### config.mk
export PLATFORM = ihp-sg13g2
export DESIGN_NAME = seg_disp_mux_ctrl
export DESIGN_NICKNAME = d
export VERILOG_FILES = /design/src/rtl/seg_disp_pkg.sv /design/src/rtl/seg_disp_scan.sv /design/src/rtl/seg_disp_mux_ctrl.sv
export SDC_FILE = /design/constraint.sdc
export NUM_CORES = 1
export LEC_CHECK = 0
export ABC_AREA = 1
export BUFFER_PORTS_ARGS = -buffer_cell sg13g2_buf_1
export CAP_MARGIN = 15
export CELL_PAD_IN_SITES_DETAIL_PLACEMENT = 0
export CELL_PAD_IN_SITES_GLOBAL_PLACEMENT = 1
export CORE_MARGIN = 24
export CORE_UTILIZATION = 45
export DETAILED_ROUTE_END_ITERATION = 8
export GPL_ROUTABILITY_DRIVEN = 1
export PLACE_DENSITY = 0.9
export SLEW_MARGIN = 5
export SYNTH_ARGS = -nofsm -noshare
export SYNTH_HDL_FRONTEND = slang
export SYNTH_SLANG_ARGS = --single-unit
### constraint.sdc
create_clock -name clk -period 3.3 [get_ports clk]
set_clock_uncertainty 0.15 [all_clocks]
set_input_delay 0.33 -clock clk [delete_from_list [all_inputs] [get_ports clk]]
set_output_delay 0.33 -clock clk [all_outputs]
set_load 0.01 [all_outputs]
### src/rtl/seg_disp_pkg.sv
// Shared definitions for the multiplexed 7-segment display controller.
//   Register map addresses, CTRL field positions, blank pin pattern and the
//   hex-nibble to segment decoder (active-high, bit order g..a).
package seg_disp_pkg;

  localparam logic [7:0] ADDR_CTRL     = 8'h00;
  localparam logic [7:0] ADDR_MODE     = 8'h01;
  localparam logic [7:0] ADDR_BLINK    = 8'h02;
  localparam logic [7:0] ADDR_STATUS   = 8'h03;
  localparam logic [7:0] ADDR_VAL_BASE = 8'h10;

  localparam int unsigned CTRL_EN_BIT     = 0;
  localparam int unsigned CTRL_BRIGHT_LSB = 4;
  localparam int unsigned BRIGHT_W        = 4;
  localparam logic [7:0]  CTRL_RESET      = 8'hF1;

  localparam logic [7:0] SEG_BLANK = 8'hFF;

  // Hex nibble to active-high segments {g,f,e,d,c,b,a}
  function automatic logic [6:0] hex_to_seg(input logic [3:0] nib);
    logic [6:0] seg;
    case (nib)
      4'h0:    seg = 7'h3F;
      4'h1:    seg = 7'h06;
      4'h2:    seg = 7'h5B;
      4'h3:    seg = 7'h4F;
      4'h4:    seg = 7'h66;
      4'h5:    seg = 7'h6D;
      4'h6:    seg = 7'h7D;
      4'h7:    seg = 7'h07;
      4'h8:    seg = 7'h7F;
      4'h9:    seg = 7'h6F;
      4'hA:    seg = 7'h77;
      4'hB:    seg = 7'h7C;
      4'hC:    seg = 7'h39;
      4'hD:    seg = 7'h5E;
      4'hE:    seg = 7'h79;
      default: seg = 7'h71;
    endcase
    return seg;
  endfunction

endpackage

### src/rtl/seg_disp_scan.sv
// Scan timer for the display multiplexer.
//   Free-running slot counter, digit index, brightness phase compare,
//   anti-ghost blank on slot start and (with SEG_DISP_BLINK_EN) blink gating.
// Ports:
//   clk, reset        clock, async active-high reset
//   enable_i          display enable
//   bright_i          brightness level 0..15
//   blink_mask_i      per-digit blink enable (SEG_DISP_BLINK_EN builds only)
//   scan_idx_o        digit currently being scanned
//   slot_active_c_o   combinational: current digit should be driven this cycle
module seg_disp_scan
  import seg_disp_pkg::*;
#(
  parameter int unsigned NUM_DIGITS    = 4,
  parameter int unsigned SCAN_DIV_LOG2 = 10,
  parameter int unsigned BLINK_LOG2    = 24
) (
  input  logic                clk,
  input  logic                reset,
  input  logic                enable_i,
  input  logic [BRIGHT_W-1:0] bright_i,
`ifdef SEG_DISP_BLINK_EN
  input  logic [7:0]          blink_mask_i,
`endif
  output logic [2:0]          scan_idx_o,
  output logic                slot_active_c_o
);

  localparam int unsigned CNT_W    = SCAN_DIV_LOG2;
  localparam logic [2:0]  LAST_IDX = 3'(NUM_DIGITS - 1);

  if (SCAN_DIV_LOG2 < 4 || BLINK_LOG2 < 1) begin : g_param_check
    $error("seg_disp_scan: SCAN_DIV_LOG2 must be >= 4 and BLINK_LOG2 >= 1");
  end

  logic [CNT_W-1:0]    scan_cnt_q, scan_cnt_d;
  logic [2:0]          scan_idx_q, scan_idx_d;
  logic [BRIGHT_W-1:0] phase;
  logic                blink_off;

  // Slot counter wraps into the next digit
  always_comb begin
    scan_cnt_d = scan_cnt_q + CNT_W'(1);
    scan_idx_d = scan_idx_q;
    if (scan_cnt_q == '1) begin
      scan_idx_d = (scan_idx_q == LAST_IDX) ? 3'd0 : scan_idx_q + 3'd1;
    end
  end

  always_ff @(posedge clk or posedge reset) begin
    if (reset) begin
      scan_cnt_q <= '0;
      scan_idx_q <= '0;
    end else begin
      scan_cnt_q <= scan_cnt_d;
      scan_idx_q <= scan_idx_d;
    end
  end

`ifdef SEG_DISP_BLINK_EN
  localparam int unsigned BLINK_W = BLINK_LOG2 + 1;
  logic [BLINK_W-1:0] blink_cnt_q;

  always_ff @(posedge clk or posedge reset) begin
    if (reset) begin
      blink_cnt_q <= '0;
    end else begin
      blink_cnt_q <= blink_cnt_q + BLINK_W'(1);
    end
  end

  assign blink_off = blink_cnt_q[BLINK_LOG2] & blink_mask_i[scan_idx_q];
`else
  assign blink_off = 1'b0;
`endif

  // Top bits of the slot counter form the 16-level PWM phase
  assign phase = scan_cnt_q[CNT_W-1 -: BRIGHT_W];

  // Count 0 is the anti-ghost blank cycle between digits
  assign slot_active_c_o = enable_i && (scan_cnt_q != '0) &&
                           (phase <= bright_i) && !blink_off;
  assign scan_idx_o      = scan_idx_q;

endmodule

### src/rtl/seg_disp_mux_ctrl.sv
// Local-bus slave driving a multiplexed bank of 7-segment digits.
//   Holds the register file, bus read/write logic, per-digit hex/raw decode
//   and the registered display pin drivers. Optional blink feature is built
//   when SEG_DISP_BLINK_EN is defined.
// Ports:
//   clk, reset            clock, async active-high reset
//   addr, cs, req, rnw    bus address/select/request/direction (1=read)
//   wr_data, rd_data      bus write data in, registered read data out
//   rdy                   req delayed by one clock
//   segments_             {dp,g,f,e,d,c,b,a}, active low
//   digit_enable_         one-hot-low digit select
module seg_disp_mux_ctrl
  import seg_disp_pkg::*;
#(
  parameter int unsigned NUM_DIGITS    = 4,
  parameter int unsigned SCAN_DIV_LOG2 = 10,
  parameter int unsigned BLINK_LOG2    = 24
) (
  input  logic                  clk,
  input  logic                  reset,
  input  logic [7:0]            addr,
  input  logic                  cs,
  input  logic                  req,
  input  logic                  rnw,
  input  logic [7:0]            wr_data,
  output logic [7:0]            rd_data,
  output logic                  rdy,
  output logic [7:0]            segments_,
  output logic [NUM_DIGITS-1:0] digit_enable_
);

  if (NUM_DIGITS < 1 || NUM_DIGITS > 8) begin : g_param_check
    $error("seg_disp_mux_ctrl: NUM_DIGITS must be 1..8");
  end

  localparam logic [8:0] DIGIT_ONE_HOT = 9'(1) << NUM_DIGITS;
  localparam logic [7:0] DIGIT_MASK    = 8'(DIGIT_ONE_HOT - 9'd1);
  localparam logic [3:0] NUM_DIGITS_L  = 4'(NUM_DIGITS);

  logic                  wr_c, rd_c, val_hit_c;
  logic                  en_q;
  logic [BRIGHT_W-1:0]   bright_q;
  logic [7:0]            mode_q;
  logic [7:0]            val_q [8];
  logic [2:0]            scan_idx;
  logic                  slot_active_c;
  logic [7:0]            cur_val_c;
  logic [6:0]            seg7_c;
  logic [7:0]            rd_data_q, rd_data_d;
  logic                  rdy_q;
  logic [7:0]            seg_q, seg_d;
  logic [NUM_DIGITS-1:0] den_q, den_d;

  assign wr_c      = cs & req & ~rnw;
  assign rd_c      = cs & req & rnw;
  assign val_hit_c = (addr[7:3] == ADDR_VAL_BASE[7:3]) &&
                     ({1'b0, addr[2:0]} < NUM_DIGITS_L);

  // Register file; MODE bits beyond the populated digits stay zero
  always_ff @(posedge clk or posedge reset) begin
    if (reset) begin
      en_q     <= CTRL_RESET[CTRL_EN_BIT];
      bright_q <= CTRL_RESET[CTRL_BRIGHT_LSB +: BRIGHT_W];
      mode_q   <= '0;
      for (int i = 0; i < 8; i++) val_q[i] <= '0;
    end else if (wr_c) begin
      if (addr == ADDR_CTRL) begin
        en_q     <= wr_data[CTRL_EN_BIT];
        bright_q <= wr_data[CTRL_BRIGHT_LSB +: BRIGHT_W];
      end
      if (addr == ADDR_MODE) mode_q <= wr_data & DIGIT_MASK;
      if (val_hit_c) val_q[addr[2:0]] <= wr_data;
    end
  end

`ifdef SEG_DISP_BLINK_EN
  logic [7:0] blink_q;

  always_ff @(posedge clk or posedge reset) begin
    if (reset) begin
      blink_q <= '0;
    end else if (wr_c && addr == ADDR_BLINK) begin
      blink_q <= wr_data & DIGIT_MASK;
    end
  end
`endif

  seg_disp_scan #(
    .NUM_DIGITS    (NUM_DIGITS),
    .SCAN_DIV_LOG2 (SCAN_DIV_LOG2),
    .BLINK_LOG2    (BLINK_LOG2)
  ) u_scan (
    .clk             (clk),
    .reset           (reset),
    .enable_i        (en_q),
    .bright_i        (bright_q),
`ifdef SEG_DISP_BLINK_EN
    .blink_mask_i    (blink_q),
`endif
    .scan_idx_o      (scan_idx),
    .slot_active_c_o (slot_active_c)
  );

  // Read mux: rd_data holds between reads, unmapped addresses return zero
  always_comb begin
    rd_data_d = rd_data_q;
    if (rd_c) begin
      rd_data_d = 8'h00;
      if (addr == ADDR_CTRL) begin
        rd_data_d = {bright_q, 3'b000, en_q};
      end else if (addr == ADDR_MODE) begin
        rd_data_d = mode_q;
`ifdef SEG_DISP_BLINK_EN
      end else if (addr == ADDR_BLINK) begin
        rd_data_d = blink_q;
`endif
      end else if (addr == ADDR_STATUS) begin
        rd_data_d = {5'b00000, scan_idx};
      end else if (val_hit_c) begin
        rd_data_d = val_q[addr[2:0]];
      end
    end
  end

  // Segment decode for the digit under scan
  always_comb begin
    cur_val_c = val_q[scan_idx];
    seg7_c    = mode_q[scan_idx] ? cur_val_c[6:0] : hex_to_seg(cur_val_c[3:0]);
    seg_d     = SEG_BLANK;
    den_d     = '1;
    if (slot_active_c) begin
      seg_d = ~{cur_val_c[7], seg7_c};
      den_d = ~(NUM_DIGITS'(1) << scan_idx);
    end
  end

  always_ff @(posedge clk or posedge reset) begin
    if (reset) begin
      rd_data_q <= '0;
      rdy_q     <= 1'b0;
      seg_q     <= SEG_BLANK;
      den_q     <= '1;
    end else begin
      rd_data_q <= rd_data_d;
      rdy_q     <= req;
      seg_q     <= seg_d;
      den_q     <= den_d;
    end
  end

  assign rd_data       = rd_data_q;
  assign rdy           = rdy_q;
  assign segments_     = seg_q;
  assign digit_enable_ = den_q;

endmodule

==> metrics.txt <==
HP Start=wr_data[0]; Avg WL per Cell=24.8 um; RSZ-0062 raised after global routing=false; Peak VDD IR=between 2 and 3 mV; Max transition margin=a little under nine tenths; tap cells=0; Cell variety after synth=27; Antenna Nets Post-Route=0; Max-Cap Viols=0; Post-Route Utilization=about half; Final Hold Vio Count=0; Ys Warns=1; grt ovf=0; critical path type=flip-flop to flip-flop; period utilisation layout=51.1%; footprint of the multi-input gates=roughly 2700 um^2; reg-to-reg startpoint=u_scan.scan_idx_o[1]$_DFFE_PP0P_; Critical Path Fanout Max=8; root buffer cell=buf_4; Worst setup EP type=flip-flop; Ports=42; clock sinks=between 70 and 80; setup bufs post-CTS=0; CTS tree=done; vias in the first global route=3400; share of layout cells above drive strength 1=9.68%; starting density of the core=46.4%; H-tree lvl count=4; Mapped Area=~7000 um^2; clock latency at the later pin of the worst-skew pair=~330 ps; Die ar.=slightly below 30000 um^2; Leakage Power=about 480 nW; CTS resizes=0; largest family of logic cells by synthesized area=simple AND/OR/NAND/NOR gates; initial antenna violation count=0; Syn Nets=474; worst setup path start=u_scan.scan_idx_o[1]$_DFFE_PP0P_; worst slew pin tran=348 ps; pin count of the biggest net entering global routing=17; core region area=between 10000 and 15000 um^2; count of input and output buffers=41; PD cells=between 200 and 250 nW/um^2; failing checks=max-fanout violations; crit start category=flip-flop; min Tclk post-route=1690 ps; # fillers=887; CP Data Arrival Time=between 1500 and 2000 ps; outcome=finished, violations left; Layout area overhead=12.0%; Die Y=~170 um; std cell rows=32; xor and xnor area share after synthesis=between 1.5 and 2%; #FFs+latches synth=between 70 and 80; Max Buffers Root-to-Sink=2; CP required=roughly 3400 ps; First-pass DRT Iterations=4; Post-DP HPWL=around 11000 um; via/cell ratio=between 6 and 7; ant diodes=0; total detailed-routing wirelength=between 10000 and 15000 um; Nets=555; via count=roughly 3400; Iter 0 DRT Violations=between 200 and 250; final max-slew violation count=0; register area share after synthesis=52.9%; compound-cell area share of the yosys netlist=between 10% and 20%; max-fanout violation count=1; register area=3670 um^2; Final Setup Violations=0; RePlAce Congestion=0.500; syn avg cell area=between 15 and 20 um^2; TNS Setup=0 ps; Mapped Cells=between 400 and 500; first-pass GRT wire length=approximately 22000 um; Die X=approximately 170 um; clk slew on worst S/H paths=roughly 30 ps; hold crit path type=input pin to flip-flop; fmax=593 MHz; global router's overall resource usage=6.42%; CTS Buf Count=17; Simple-Gate Fraction of Synth Area=20.9%; mux contribution to synthesized area=0%; drc violations=0
## cell usage in the layout (no fill, tap or decap), types with 8 or more instances in the layout
master / synthesis / final
nand3_1: 12 / 12
dfrbpq_1: 75 / 75
nor2b_1: 13 / 13
a21o_1: 8 / 8
o21ai_1: 53 / 53
inv_1: 61 / 66
a22oi_1: 34 / 34
a21oi_1: 23 / 23
nor2_1: 32 / 32
nand2_1: 77 / 77
nand2_2: 18 / 18
buf_8: 1 / 16
buf_1: 2 / 71
## final timing paths
check	to	slack (ps)	depth (start not counted)
hold reg to reg	u_scan.scan_cnt_q[0]$_DFF_PP0_	130	1
hold / removal	en_q$_DFFE_PP1P_	20	2
max in group asynchronous	val_q[51]$_DFFE_PP0P_	2130	5
setup / recovery	segments_[5]$_DFF_PP1_	1610	11
min in group asynchronous	bright_q[2]$_DFFE_PP1P_	110	2
setup reg to reg	segments_[5]$_DFF_PP1_	1610	11
## cell families (layout without fill, tap and decap cells)
group                     count (synthesis)  in the layout
DFF                                      75             75
and+or+nand+nor                         172            172
AOI/OAI and AO/OA                       119            119
xor gates and xnor gates                  8              8
buffers and inverters                    79            163
## cell usage after synthesis (all sizes together)
cell type	number	area, um^2
a21o	8	102
a21oi	23	209
a221oi	1	14.5
a22oi	34	369
and3	1	12.7
buf	13	165
dfrbpq	75	3670
inv	66	372
nand2	95	755
nand3	12	109
nand4	1	10.9
nor2	39	308
nor2b	14	131
nor3	8	102
nor4	2	21.8
o21ai	53	481
xnor2	7	102
xor2	1	14.5
## per-layer routing
| metal | global-route usage, % | routed length [um] | up-vias |
|---|---|---|---|
| Metal2 | 15.6 | 6620 | 1544 |
| Metal1 | - | - | 1717 |
| Metal4 | 0 | 504 | 2 |
| Metal3 | 10.6 | 6160 | 105 |
| Metal5 | 0 | 34 | - |
## power by group
group	switching [mW]	internal (mW)	total, mW
combinational	0.0494	0.0259	0.0754
clock	0.239	0.369	0.609
sequential	0.00761	1.24	1.25
total	0.296	1.64	1.93
## cell type report
cell class                 instances  area share [%]
clock buffer                      17            5.03
clock inverter                     5           0.349
inverter                          66            4.78
multi-input combinational        299            35.2
sequential                        75            47.2
timing repair buffer              75            7.46
## what timing repair did
action	CTS	global route
endpoints found under the hold margin	3	1
setup endpoints to repair	0	0
hold buffers	3	1
## registers in the layout, summed over array words and instances (netlist names)
signal,cells
en_q,1
u_scan.scan_idx_o,3
digit_enable_,4
rdy,1
rd_data,8
val_q,32
segments_,8
mode_q,4
u_scan.scan_cnt_q,10
bright_q,4
## worst max-delay path, stage by stage, from the launching register on
cell and delay (ps):
dfrbpq_1 210, buf_1 170, inv_2 70, nor2_1 230, a22oi_1 120, nand2_1 80, nand2_2 110, inv_2 50
buf_1 150, nand3_1 130, nand2_1 60, a21oi_1 40
## through the flow
step                total power [mW]  hold slack, ps  instance area [um^2]  instances  setup slack (ps)
finish                          1.93            20.8                  7790        537              1610
CTS                             1.94            7.51                  7770        536              1630
detailed placement              1.33             130                  7300        511              1640
global placement                1.33             112                  7300        511              1720
floorplan                       1.30            97.6                  6950        453              1310
global route                    1.99          0.0262                  7790        537              1500
(Power assumes the default switching activity.)
